===== src/rtl/wavetable_mixer.sv =====
// Multi-voice wavetable synthesizer: per-voice phase accumulators share one
// synchronous ROM port, and the attenuated voices are summed into one saturated sample per request.
module wavetable_mixer #(
    parameter int unsigned NUM_VOICES = 4,
    parameter int unsigned SAMPLE_W   = 32,
    parameter int unsigned PHASE_W    = 24,
    parameter int unsigned TABLE_AW   = 8,
    parameter int unsigned VOL_W      = 3
) (
    input  logic                           CLOCK_50,
    input  logic                           reset,
    input  logic                           sample_req,
    input  logic [NUM_VOICES-1:0]          voice_en,
    input  logic [NUM_VOICES*PHASE_W-1:0]  phase_inc,
    input  logic [NUM_VOICES*VOL_W-1:0]    vol,
    output logic [TABLE_AW-1:0]            rom_addr,
    input  logic [SAMPLE_W-1:0]            rom_q,
    output logic [SAMPLE_W-1:0]            sample,
    output logic                           sample_valid,
    output logic                           busy,
    output logic                           overrun
);

    localparam int unsigned ACC_W  = SAMPLE_W + $clog2(NUM_VOICES) + 1;
    localparam int unsigned IDX_W  = $clog2(NUM_VOICES + 2);
    localparam int unsigned VSEL_W = (NUM_VOICES > 1) ? $clog2(NUM_VOICES) : 1;
    localparam int unsigned HI_W   = ACC_W - SAMPLE_W + 1;

    typedef enum logic {IDLE, RUN} state_t;

    state_t                    state;
    logic [IDX_W-1:0]          idx;
    logic signed [ACC_W-1:0]   acc;
    logic [PHASE_W-1:0]        phase  [NUM_VOICES];
    logic [PHASE_W-1:0]        inc_sh [NUM_VOICES];
    logic [VOL_W-1:0]          vol_sh [NUM_VOICES];
    logic [NUM_VOICES-1:0]     en_sh;

    logic [VSEL_W-1:0]         wr_voice;
    logic [VSEL_W-1:0]         rd_voice;
    logic [PHASE_W-1:0]        addr_phase;
    logic [VOL_W-1:0]          rd_vol;
    logic signed [SAMPLE_W-1:0] shifted;
    logic signed [SAMPLE_W-1:0] att;
    logic signed [ACC_W-1:0]   sum;
    logic [HI_W-1:0]           sum_hi;
    logic [SAMPLE_W-1:0]       sum_sat;

    // idx addresses the voice being read; idx-1 is the voice whose ROM data is on rom_q
    always_comb begin
        wr_voice   = VSEL_W'(idx);
        rd_voice   = VSEL_W'(idx - IDX_W'(1));
        addr_phase = phase[wr_voice];
        rom_addr   = '0;
        if (state == RUN && idx < IDX_W'(NUM_VOICES)) begin
            rom_addr = addr_phase[PHASE_W-1 -: TABLE_AW];
        end
        rd_vol  = vol_sh[rd_voice];
        shifted = $signed(rom_q) >>> rd_vol;
        att     = '0;
        if (en_sh[rd_voice] && !(&rd_vol)) begin
            att = shifted;
        end
        sum     = acc + {{(ACC_W-SAMPLE_W){att[SAMPLE_W-1]}}, att};
        sum_hi  = sum[ACC_W-1:SAMPLE_W-1];
        sum_sat = sum[SAMPLE_W-1:0];
        if (!(&sum_hi) && (|sum_hi)) begin
            sum_sat = sum[ACC_W-1] ? {1'b1, {(SAMPLE_W-1){1'b0}}}
                                   : {1'b0, {(SAMPLE_W-1){1'b1}}};
        end
    end

    always_ff @(posedge CLOCK_50 or posedge reset) begin
        if (reset) begin
            state        <= IDLE;
            idx          <= '0;
            acc          <= '0;
            en_sh        <= '0;
            sample       <= '0;
            sample_valid <= 1'b0;
            busy         <= 1'b0;
            overrun      <= 1'b0;
            for (int i = 0; i < NUM_VOICES; i++) begin
                phase[i]  <= '0;
                inc_sh[i] <= '0;
                vol_sh[i] <= '0;
            end
        end else begin
            sample_valid <= 1'b0;
            case (state)
                IDLE: begin
                    if (sample_req) begin
                        for (int i = 0; i < NUM_VOICES; i++) begin
                            inc_sh[i] <= phase_inc[i*PHASE_W +: PHASE_W];
                            vol_sh[i] <= vol[i*VOL_W +: VOL_W];
                        end
                        en_sh <= voice_en;
                        acc   <= '0;
                        idx   <= '0;
                        busy  <= 1'b1;
                        state <= RUN;
                    end
                end
                RUN: begin
                    if (sample_req) begin
                        overrun <= 1'b1;
                    end
                    idx <= idx + IDX_W'(1);
                    // phase advances as its address is registered by the ROM
                    if (idx < IDX_W'(NUM_VOICES)) begin
                        phase[wr_voice] <= en_sh[wr_voice] ? addr_phase + inc_sh[wr_voice]
                                                           : '0;
                    end
                    if (idx != '0) begin
                        acc <= sum;
                    end
                    if (idx == IDX_W'(NUM_VOICES)) begin
                        sample       <= sum_sat;
                        sample_valid <= 1'b1;
                        busy         <= 1'b0;
                        idx          <= '0;
                        state        <= IDLE;
                    end
                end
                default: state <= IDLE;
            endcase
        end
    end

endmodule


===== config.mk =====
export PLATFORM = asap7
export DESIGN_NAME = wavetable_mixer
export DESIGN_NICKNAME = d
export VERILOG_FILES = /design/src/rtl/wavetable_mixer.sv
export SDC_FILE = /design/constraint.sdc
export NUM_CORES = 1
export LEC_CHECK = 0
export BUFFER_PORTS_ARGS = -buffer_cell BUFx4_ASAP7_75t_R
export CAP_MARGIN = 40
export CORE_MARGIN = 1
export CORE_UTILIZATION = 53
export CORNER = BC
export DETAILED_ROUTE_END_ITERATION = 16
export PLACE_DENSITY = 0.74
export SLEW_MARGIN = 20
export SYNTH_ARGS = -nofsm -noshare
export SYNTH_HDL_FRONTEND = slang
export SYNTH_SLANG_ARGS = --single-unit

===== constraint.sdc =====
# times in ps, capacitances in fF
create_clock -name CLOCK_50 -period 770 [get_ports CLOCK_50]
set_input_delay 115.5 -clock CLOCK_50 [delete_from_list [all_inputs] [get_ports CLOCK_50]]
set_output_delay 115.5 -clock CLOCK_50 [all_outputs]
set_load 3 [all_outputs]

Word-level counts from Yosys, hierarchy flattened. Index checks and enable logic that the tools add are counted. W data, S select, Z words.

Register bits: 282. Bits of input ports: 147. Output and inout port bits: 43. Logic and storage cells: 89.

Add/sub/neg operators: 4. Order comparisons: 6. Equal/unequal tests: 4. Shift-type cells: 1. Muxes and demuxes: 35. Bitwise gates (word level): 3. Reduce and logical (&&, ||, !) cells: 16.

Operators by type and width (number): $mux W24 (6); $bmux W24 S2 (2); $bwmux W96 (1); $mux W32 (3); $mux W35 (2); $pmux W35 S2 (1); $demux W24 S2 (1); $add A35 B35 Y35 (1); $sshr A32 B3 Y32 (1); $add A24 B24 Y24 (1); $mux W3 (4); $reduce_and A2 Y1 (6); $mux W1 (8); $mux W8 (1); $bmux W3 S2 (1); $ge A3 B3 Y1 const B (2); $lt A2 B3 Y1 const B (2); $not A2 Y3 (2); $pmux W3 S2 (1); $bmux W1 S2 (2); $logic_and A1 B1 Y1 (4); $ne A2 B1 Y1 const B (2); $pmux W1 S2 (2); $reduce_and A4 Y1 (1); other kinds (11) (12).

Depth between registers and ports, before layout. Gate-level depths: netlist of run 1.

Depth after elaboration: 14. Depth in mapped cells: 28. Gate-level depth less buffers: 18.

Worst setup path before layout of run 1. No wires, ideal clock.

Path type: flip-flop to flip-flop. Start: register idx[1]. End: register phase[91] (netlist name). Library setup time: 14.7 ps. Arrival time: 638.1 ps. Required time: 755.3 ps. Path slack: 117.1 ps. Stages on the path, launching flop included: 29. Buffers on the path: 11. Period minus slack after synthesis: 652.9 ps. Cell sequence: DFFASRHQNx1 -> BUFx6f -> BUFx6f -> BUFx2 -> BUFx2 -> BUFx2 -> BUFx2 -> BUFx2 -> BUFx2 -> BUFx2 -> BUFx2 -> BUFx2 -> OA211x2 -> AO21x1 -> AND2x2 -> FAx1 -> FAx1 -> MAJx2 -> MAJx2 -> AO21x1 -> AO21x1 -> AO21x1 -> AO21x1 -> AO31x2 -> AND2x2 -> AO21x1 -> XNOR2x2 -> AND2x2 -> AO21x1.

Word-level cells in the longest chain between the ends: 7. Elaborated cells on any way between the ends: 19. Classes of those cells: add/sub: 1; order compare: 3; mux: 12; bitwise: 1; reduce/logical: 2.

RTL lines: start, declared (line 32) `logic [IDX_W-1:0] idx;`; start signal, assigned (line 108) `idx <= idx + IDX_W'(1);`; $not A2 Y3 (line 53, 111); $bmux W24 S2 (on tied branches) (line 53, 111); $mux W24 (on tied branches) (2 in a row) (line 53, 111); $add A24 B24 Y24 (line 111) `phase[wr_voice] <= en_sh[wr_voice] ? addr_phase + inc_sh[wr_voice]`; $mux W24 (line 111); $bwmux W96 (line 111); end signal, assigned by index (line 111); end, declared (line 34) `logic [PHASE_W-1:0] phase [NUM_VOICES];`.

Several ways; a longest one is shown, not always the timed one. The select of a mux whose other input is x is not followed. A chain may end at the register's enable or synchronous reset.

Worst setup path after layout of run 1.
Start: register idx[0]. End: register sample[4].

Word-level cells in the longest chain between the ends: 14. Elaborated cells on any way between the ends: 21. Classes of those cells: add/sub: 2; eq/ne: 1; shift: 1; mux: 8; bitwise: 1; reduce/logical: 8.

RTL lines: parallel branches: the longest is 14 deep, another holds $add A35 B35 Y35; end signal, assigned (line 118) `sample <= sum_sat;`; end, declared (line 18) `output logic [SAMPLE_W-1:0] sample,`.

Parallel ways; which one is timed is not known. The select of a mux whose other input is x is not followed.

==> results.tsv, run 1 <==
metric	value	unit
fmax	1440	MHz
htree_num_levels	1	
root_buffer	BUFx8	
yosysSeqAreaShare	36.5	%
tightest_slew	285	ps
skew	7.85	ps
vias	21400	
crit_arrival	750	ps
post_drt_wl_per_cell	2.42	um
r2r-end	sample[4]$_DFFE_PP0P_	
fillers	2837	
dpl.hpwl	4750	um
synth-adder-area-share	1.20	%
crit_family	compound AO/OA/AOI/OAI gates	
startpoint	idx[0]$_DFFE_PP0P_	
slew_headroom	10.9	%
async_flop_share	100	%
dieArea	650	um^2
fp.dieW	25.5	um
via_per_inst	7.97	
antenna_cells	0	
drt_iter0_drc	472	
synth_compound_area_share	30.4	%
grt_remaining_overflow	0	
path_depth	18	
synthToLayoutAreaGrowth	12.5	%
crit_path_cell_trace	INVx2, BUFx3, OA211x2, OA21x2, AO221x1, OA211x2, NOR2x1, FAx1, OA211x2, OA31x2, AO21x1, AO21x2, AO32x1, AO211x2, OR4x1, OR3x1, NAND2x1, AOI221x1	
setup_violations	0	
core-area	544	um^2
port_buffers	189	
m4WireLength	679	um
status	finished clean	
cts_buffers	17	
place_congestion	0.617	
crit_top_cell	OA211x2	
grt_pass1_wl	10100	um
ys.flop_type	DFFASRHQNx1	
fin_setup_tns	0	ps
min_period_over_period	90.1	%
endpoint_kind	register	
synthTopCellsByArea	DFFASRHQNx1, AO21x1, OA21x2, NAND2x1, NOR2x1	
synth_comb_area_leader	compound AO/OA/AOI/OAI gates	
totalWireLength	6490	um
wl_m3	3390	um
hold_class	register to register	
critPathRequiredTime	826	ps
endpoint	sample[4]$_DFFE_PP0P_	
post-cts-setup-buffer-count	0	
cpMaxStageDelayCell	DFFASRHQNx1	
hold_violations	0	
crit_buf_inv	2	
grt_pass1_vias	19500	
initial_core_util	53.8	%
yosys_warnings	1	
final_layout_size_suffix_gt1_share	34.4	%
synthCells	2126	
rrSetupSlack	76	ps
synth_xor_area_share	5.05	%
syn_area	293	um^2
postRouteAntennaNets	0	
reg2reg_depth	18	
wl_m2	2240	um
synth_top_cell_by_area	DFFASRHQNx1	
postCtsHoldBufs	0	
cts_sinks	282	
grt_usage	11.9	%
reg2reg_from	idx[0]$_DFFE_PP0P_	
rsz0062_at_grt	no	
path_max_fanout	30	
clk_pin_slew	14	ps
period_minus_slack	694	ps
io_pins	190	
final_cell_mix	DFFASRHQNx1, TIEHIx1, AO21x1, NAND2x1, BUFx4	
syn_avg_cell_area	0.138	um^2
cts_max_path_buffers	3	
rows	86	
maxSlewViolCount	0	
die_y	25.5	um
yosys.area_share.simple	21.0	%
ys_seq_elements	282	
insertion_delay	71	ps
grt_max_degree	117	
drtPass1Iterations	6	
cts_tree	built	
ys_types	49	
cts_repair_resize_count	0	
worst_setup_path_start_kind	register	
path_class	register to register	
cp_slowest_stage_delay	82	ps
synth_top_area_share	36.5	%
drc	0	
drv_cap	0	
finalNetCount	2652	
[synthesized netlist by cell type (2+ instances only)]
cell and instances:
AND2x4 4, BUFx6f 8, INVx1 140, DFFASRHQNx1 282, NOR2x1 133, OR4x1 12
BUFx2 116, AOI22x1 30, AO211x2 22, AND3x1 67, OA211x2 81, AOI211x1 9
OR2x2 61, OA31x2 8, OA21x2 170, MAJx2 22, AOI21x1 21, XNOR2x2 63
AND4x1 20, AO221x1 15, OAI22x1 30, OR3x1 43, AO32x1 7, AO31x2 15
OA22x2 5, NAND3x1 9, AO33x2 12, AO21x1 273, FAx1 3, NAND2x1 195
OAI21x1 55, AND5x1 2, AND2x2 118, XOR2x2 28, AO22x1 4, OA33x2 2
BUFx4f 3, AOI221x1 8, BUFx3 11, NOR3x1 10
[registers in the layout (all words and copies together), names as in the netlist]
| name | cells |
|---|---|
| acc | 35 |
| busy | 1 |
| en_sh | 4 |
| idx | 3 |
| inc_sh | 96 |
| overrun | 1 |
| phase | 96 |
| sample | 32 |
| sample_valid | 1 |
| state | 1 |
| vol_sh | 12 |
[routing by layer]
| layer | vias to the layer above | part of all wire, % | track usage (%) |
|---|---|---|---|
| M5 | 2 | 2.7 | 1.80 |
| M3 | 1378 | 52 | 26.0 |
| M7 | - | 0 | 0 |
| M6 | 0 | 0.062 | 0 |
| M1 | 7875 | - | - |
| M4 | 170 | 10 | 2.51 |
| M2 | 12000 | 34 | 27.1 |
[kinds of logic (layout without fill, tap and decap cells)]
| logic type | Yosys count | in the layout |
|---|---|---|
| other cells | 1 | 282 |
| xor+xnor | 92 | 92 |
| flops | 282 | 282 |
| fa+ha+maj | 25 | 25 |
| compound gates | 771 | 771 |
| buf+inv | 279 | 385 |
| simple gates | 676 | 676 |
[area by class of cell]
type	instances	area, um^2	area share, %
clock inverters	6	0.831	0.252
tie cells	282	12.3	3.75
multi-input cells	1564	169	51.3
inverters	141	6.23	1.89
well taps	172	5.02	1.52
flip-flops and latches	282	107	32.5
repair buffers	214	23.1	7.00
clock buffers	24	6.11	1.86
[how the worst min path moves through the flow]
| stage | from | endpoint | cells after the start |
|---|---|---|---|
| floorplan | busy$_DFFE_PP0P_ | busy$_DFFE_PP0P_ | 1 |
| global placement | sample[17]$_DFFE_PP0P_ | sample[17]$_DFFE_PP0P_ | 1 |
| detailed placement | acc[18]$_DFFE_PP0P_ | acc[18]$_DFFE_PP0P_ | 1 |
| CTS | sample[18]$_DFFE_PP0P_ | sample[18]$_DFFE_PP0P_ | 1 |
| global route | acc[29]$_DFFE_PP0P_ | acc[29]$_DFFE_PP0P_ | 1 |
| finish | sample[18]$_DFFE_PP0P_ | sample[18]$_DFFE_PP0P_ | 1 |
[per-stage QoR]
stage                     area, um^2  utilization (%)  cells  setup WS, ps  hold slack (ps)
final                            329             60.5   2685          76.0             38.5
after global routing             329             60.5   2685          56.8             39.3
after CTS                        329             60.4   2683          89.6             38.7
after detailed placement         322             59.1   2653          95.6             38.4
after global placement           320             58.9   2648          78.8             38.3
after floorplan                  305                -   2407           117             37.1
Power of run 1 is not shown: default switching activity piles up to over one toggle a cycle in this logic, so the estimate is an artifact.
==> run 2: changes to the inputs <==
CORE_UTILIZATION = 30   (was 53)
PLACE_DENSITY = 0.57   (was 0.74)
==> run 2 against run 1 <==
- die area rose by 70%
- register-to-register slack gained 6 ps
- final area rose by 1.5%
- sequential share of layout area down 0.48 points
- highest routed layer is now M5
- count of clock-buffer cells in the layout increased by 1
==> results.tsv, run 2 (synthesis gave the netlist of run 1 again) <==
metric	value	unit	change
min_path_cells	1		unchanged
reg2reg_depth	18		unchanged
cp_slowest_stage_delay	67	ps	was 82 ps
drt_iter0_drc	426		was 472
htree_num_levels	1		unchanged
insertion_delay	74	ps	was 71 ps
grt_max_degree	112		was 117
skew	9.13	ps	was 7.85 ps
port_buffers	189		unchanged
startpoint	idx[1]$_DFFE_PP0P_		was idx[0]$_DFFE_PP0P_
fin_setup_tns	0	ps	unchanged
path_class	register to register		unchanged
min_to	sample[15]$_DFFE_PP0P_		was sample[18]$_DFFE_PP0P_
rows	115		was 86
cts_sinks	282		unchanged
reg2reg_from	idx[1]$_DFFE_PP0P_		was idx[0]$_DFFE_PP0P_
post-cts-setup-buffer-count	0		unchanged
die_y	33.2	um	was 25.5 um
critPathRequiredTime	826	ps	about the same
rrSetupSlack	82	ps	was 76 ps
hold_class	register to register		unchanged
place_congestion	0.595		was 0.617
grt_usage	7.85	%	was 11.9%
drv_cap	0		unchanged
hold_path_startpoint	sample[15]$_DFFE_PP0P_		was sample[18]$_DFFE_PP0P_
core-area	967	um^2	was 544 um^2
synthToLayoutAreaGrowth	14.1	%	was 12.5%
maxSlewViolCount	0		unchanged
via_per_inst	7.62		was 7.97
cts_tree	built		unchanged
slew_headroom	40.8	%	was 10.9%
cts_buffers	19		was 17
fillers	4439		was 2837
top_regs	inc_sh (96), phase (96), acc (35)		unchanged
endpoint_kind	register		unchanged
io_pins	190		unchanged
cpMaxStageDelayCell	OR3x1		was DFFASRHQNx1
drtPass1Iterations	4		was 6
post_drt_wl_per_cell	2.65	um	was 2.42 um
setup_violations	0		unchanged
fmax	1450	MHz	was 1440 MHz
dieArea	1100	um^2	was 650 um^2
crit_family	compound AO/OA/AOI/OAI gates		unchanged
drc	0		unchanged
crit_buf_inv	2		unchanged
crit_arrival	744	ps	was 750 ps
period_minus_slack	688	ps	was 694 ps
postCtsHoldBufs	0		unchanged
tightest_slew	189	ps	was 285 ps
cts_max_path_buffers	3		unchanged
crit_path_cell_trace	BUFx6f, AND2x2, AO211x2, AND2x2, OA211x2, AO33x2, INVx1, FAx1, OA211x2, OA31x2, AO21x1, AO21x2, AO32x1, AO211x2, OR4x1, OR3x1, NAND2x1, AOI221x1		was INVx2, BUFx3, OA211x2, OA21x2, AO221x1, OA211x2, NOR2x1, FAx1, OA211x2, OA31x2, AO21x1, AO21x2, AO32x1, AO211x2, OR4x1, OR3x1, NAND2x1, AOI221x1
root_buffer	BUFx8		unchanged
hold_violations	0		unchanged
vias	21400		about the same
path_max_fanout	111		was 30
fp.dieW	33.2	um	was 25.5 um
r2r-end	sample[16]$_DFFE_PP0P_		was sample[4]$_DFFE_PP0P_
min_period_over_period	89.3	%	was 90.1%
grt_remaining_overflow	0		unchanged
cts_repair_resize_count	0		unchanged
final_layout_size_suffix_gt1_share	34.7	%	was 34.4%
worst_setup_path_start_kind	register		unchanged
clk_pin_slew	14	ps	about the same
final_cell_mix	DFFASRHQNx1, TIEHIx1, AO21x1, NAND2x1, BUFx4		unchanged
grt_pass1_vias	19300		was 19500
rsz0062_at_grt	no		unchanged
dpl.hpwl	5540	um	was 4750 um
grt_pass1_wl	11100	um	was 10100 um
totalWireLength	7450	um	was 6490 um
status	finished clean		unchanged
postRouteAntennaNets	0		unchanged
finalNetCount	2660		was 2652
antenna_cells	0		unchanged
initial_core_util	30.3	%	was 53.8%
-- run 2: cell types whose count changed in the layout (fill, tap and decap cells not counted), sizes merged --
cell  previous run  this run
BUF            238       245
INV            146       149
-- run 2: worst max path at each step --
stage | endpoint | slack [ps] | depth (start not counted)
detailed placement | sample[3]$_DFFE_PP0P_ | 99 | 18
floorplan | acc[0]$_DFFE_PP0P_ | 117 | 1
CTS | sample[4]$_DFFE_PP0P_ | 93 | 18
finish | sample[16]$_DFFE_PP0P_ | 82 | 18
global route | sample[16]$_DFFE_PP0P_ | 70 | 18
global placement | sample[19]$_DFFE_PP0P_ | 78 | 18
-- run 2: layout make-up --
cell class / count / area (um^2) / share of cell area (%)
clock inverters: 9 / 1.06 / 0.319
repair buffers: 220 / 23.9 / 7.14
well taps: 288 / 8.40 / 2.51
multi-input cells: 1564 / 169 / 50.5
inverters: 141 / 6.23 / 1.86
clock buffers: 25 / 6.62 / 1.98
flip-flops and latches: 282 / 107 / 32.0
tie cells: 282 / 12.3 / 3.69
-- run 2: metrics by stage --
step | utilization (%) | hold WS [ps] | area, um^2 | cells | setup slack (ps)
floorplan | - | 37.1 | 305 | 2407 | 117
global placement | 33.5 | 38.3 | 324 | 2767 | 78.5
detailed placement | 33.7 | 38.3 | 326 | 2776 | 98.8
CTS | 34.5 | 38.7 | 334 | 2810 | 92.5
global route | 34.5 | 39.2 | 334 | 2811 | 70.1
finish | 34.5 | 38.6 | 334 | 2811 | 82.4
-- run 2: layer usage --
metal | routed length (um) | global-route usage, % | up-vias
M7 | 0 | 0 | -
M6 | 0 | 0 | 0
M5 | 230 | 1.60 | 0
M4 | 679 | 1.92 | 165
M3 | 3700 | 16.3 | 1200
M2 | 2840 | 18.3 | 12200
M1 | - | - | 7895
-- run 2: worst register-to-register path: stages (launching register included) --
cell	delay (ps)
DFFASRHQNx1	48
BUFx6f	42
AND2x2	47
AO211x2	38
AND2x2	47
OA211x2	41
AO33x2	38
INVx1	13
FAx1	24
OA211x2	30
OA31x2	21
AO21x1	23
AO21x2	25
AO32x1	32
AO211x2	24
OR4x1	25
OR3x1	67
NAND2x1	68
AOI221x1	23
Power of run 2 is left out for the same reason.
==> run 3: changes to the inputs <==
CORE_MARGIN = 2   (was 1)
==> run 3 against run 2 <==
- worst hold slack got worse by 0.15 ps
- core utilization barely moved
- final area barely moved
- critical path depth fell by 1
- fmax fell by 0.80%
- sequential share of layout area barely moved
- first-iteration DRC count rose by 28%
- non-clock buffer count rose by 1
- highest routed layer unchanged
==> results.tsv, run 3 (synthesis gave the netlist of run 1 again) <==
metric	value	unit	change
grt_max_degree	120		was 112
clk_pin_slew	13	ps	was 14 ps
m4WireLength	714	um	was 679 um
cp_slowest_stage_delay	75	ps	was 67 ps
period_minus_slack	693	ps	was 688 ps
min_path_cells	1		unchanged
postCtsHoldBufs	0		unchanged
reg2reg_depth	17		was 18
place_congestion	0.582		was 0.595
dpl.hpwl	5760	um	was 5540 um
insertion_delay	75	ps	was 74 ps
worst_setup_path_start_kind	register		unchanged
fin_setup_tns	0	ps	unchanged
cts_tree	built		unchanged
grt_remaining_overflow	0		unchanged
finalNetCount	2660		unchanged
drtPass1Iterations	4		unchanged
postRouteAntennaNets	0		unchanged
highest_layer	M5		unchanged
hold_violations	0		unchanged
maxSlewViolCount	0		unchanged
port_buffers	189		unchanged
crit_arrival	753	ps	was 744 ps
core-area	967	um^2	unchanged
root_buffer	BUFx8		unchanged
tightest_slew	238	ps	was 189 ps
rsz0062_at_grt	no		unchanged
cts_max_path_buffers	3		unchanged
final_layout_size_suffix_gt1_share	34.6	%	was 34.7%
crit_path_cell_trace	INVx2, AO211x2, NAND2x1, OA211x2, AO33x2, INVx1, FAx1, OA211x2, OA31x2, AO21x1, AO21x2, AO32x1, AO211x2, OR4x1, OR3x1, NAND2x1, AOI221x1		was BUFx6f, AND2x2, AO211x2, AND2x2, OA211x2, AO33x2, INVx1, FAx1, OA211x2, OA31x2, AO21x1, AO21x2, AO32x1, AO211x2, OR4x1, OR3x1, NAND2x1, AOI221x1
dieArea	1240	um^2	was 1100 um^2
cpMaxStageDelayCell	DFFASRHQNx1		was OR3x1
path_class	register to register		unchanged
wl_m3	3710	um	was 3700 um
cts_sinks	282		unchanged
slew_headroom	25.7	%	was 40.8%
crit_buf_inv	2		unchanged
critPathRequiredTime	830	ps	was 826 ps
grt_pass1_wl	11400	um	was 11100 um
drv_cap	0		unchanged
via_per_inst	7.62		about the same
grt_pass1_vias	19400		was 19300
min_period_over_period	90.0	%	was 89.3%
fp.dieW	35.2	um	was 33.2 um
drt_iter0_drc	546		was 426
status	finished clean		unchanged
drc	0		unchanged
final_cell_mix	DFFASRHQNx1, TIEHIx1, AO21x1, NAND2x1, BUFx4		unchanged
skew	9.78	ps	was 9.13 ps
fmax	1440	MHz	was 1450 MHz
cts_buffers	18		was 19
path_depth	17		was 18
post-cts-setup-buffer-count	0		unchanged
cts_repair_resize_count	0		unchanged
antenna_cells	0		unchanged
crit_family	compound AO/OA/AOI/OAI gates		unchanged
setup_violations	0		unchanged
path_max_fanout	28		was 111
vias	21400		about the same
wl_m2	2890	um	was 2840 um
die_y	35.2	um	was 33.2 um
grt_usage	7.15	%	was 7.85%
synthToLayoutAreaGrowth	14.2	%	was 14.1%
top_regs	inc_sh (96), phase (96), acc (35)		unchanged
rows	115		unchanged
totalWireLength	7680	um	was 7450 um
initial_core_util	30.3	%	unchanged
htree_num_levels	1		unchanged
endpoint_kind	register		unchanged
io_pins	190		unchanged
post_drt_wl_per_cell	2.74	um	was 2.65 um
hold_class	register to register		unchanged
==> run 3: layer usage <==
| layer | global-route usage (%) | vias up |
|---|---|---|
| M2 | 16.2 | 12100 |
| M4 | 2.09 | 172 |
| M1 | - | 7892 |
| M5 | 2.11 | 0 |
| M6 | 0 | 0 |
| M3 | 14.5 | 1185 |
| M7 | 0 | - |
==> run 3: layout make-up <==
| class | count | area (um^2) |
|---|---|---|
| flip-flops and latches | 282 | 107 |
| clock inverters | 9 | 1.49 |
| inverters | 141 | 6.23 |
| clock buffers | 22 | 5.99 |
| tie cells | 282 | 12.3 |
| fillers | 4484 | 633 |
| multi-input cells | 1564 | 169 |
| repair buffers | 221 | 24.4 |
| well taps | 288 | 8.40 |
==> run 3: worst register-to-register path: cells and delay by family, from the launching register on <==
kind,cells,stage delay [ps]
buffers and inverters,2,71
flip-flops,1,75
AO/OA/AOI/OAI,10,324
AND/OR/NAND/NOR,4,190
adder cells (fa/ha/maj),1,23
==> run 3: worst paths after layout <==
path / startpoint / endpoint / slack [ps]
worst max register to register: idx[0]$_DFFE_PP0P_ / sample[4]$_DFFE_PP0P_ / 77
worst min-delay path: sample[11]$_DFFE_PP0P_ / sample[11]$_DFFE_PP0P_ / 38
worst max-delay path: idx[0]$_DFFE_PP0P_ / sample[4]$_DFFE_PP0P_ / 77
worst min register to register: sample[11]$_DFFE_PP0P_ / sample[11]$_DFFE_PP0P_ / 38
min in group asynchronous: reset / inc_sh[4]$_DFFE_PP0P_ / 60
max in group asynchronous: reset / inc_sh[19]$_DFFE_PP0P_ / 569
==> run 3: per-stage QoR <==
stage	cells	util, %	setup WS (ps)	instance area [um^2]	hold slack [ps]
2_1_floorplan	2407	-	117	305	37.1
3_3_place_gp	2765	33.5	75.9	324	38.3
3_5_place_dp	2775	33.7	92.6	326	38.4
4_1_cts	2806	34.5	89.8	333	38.7
5_1_grt	2809	34.6	57.8	334	39.5
6_report	2809	34.6	76.8	334	38.5
Power of run 3 is left out for the same reason.
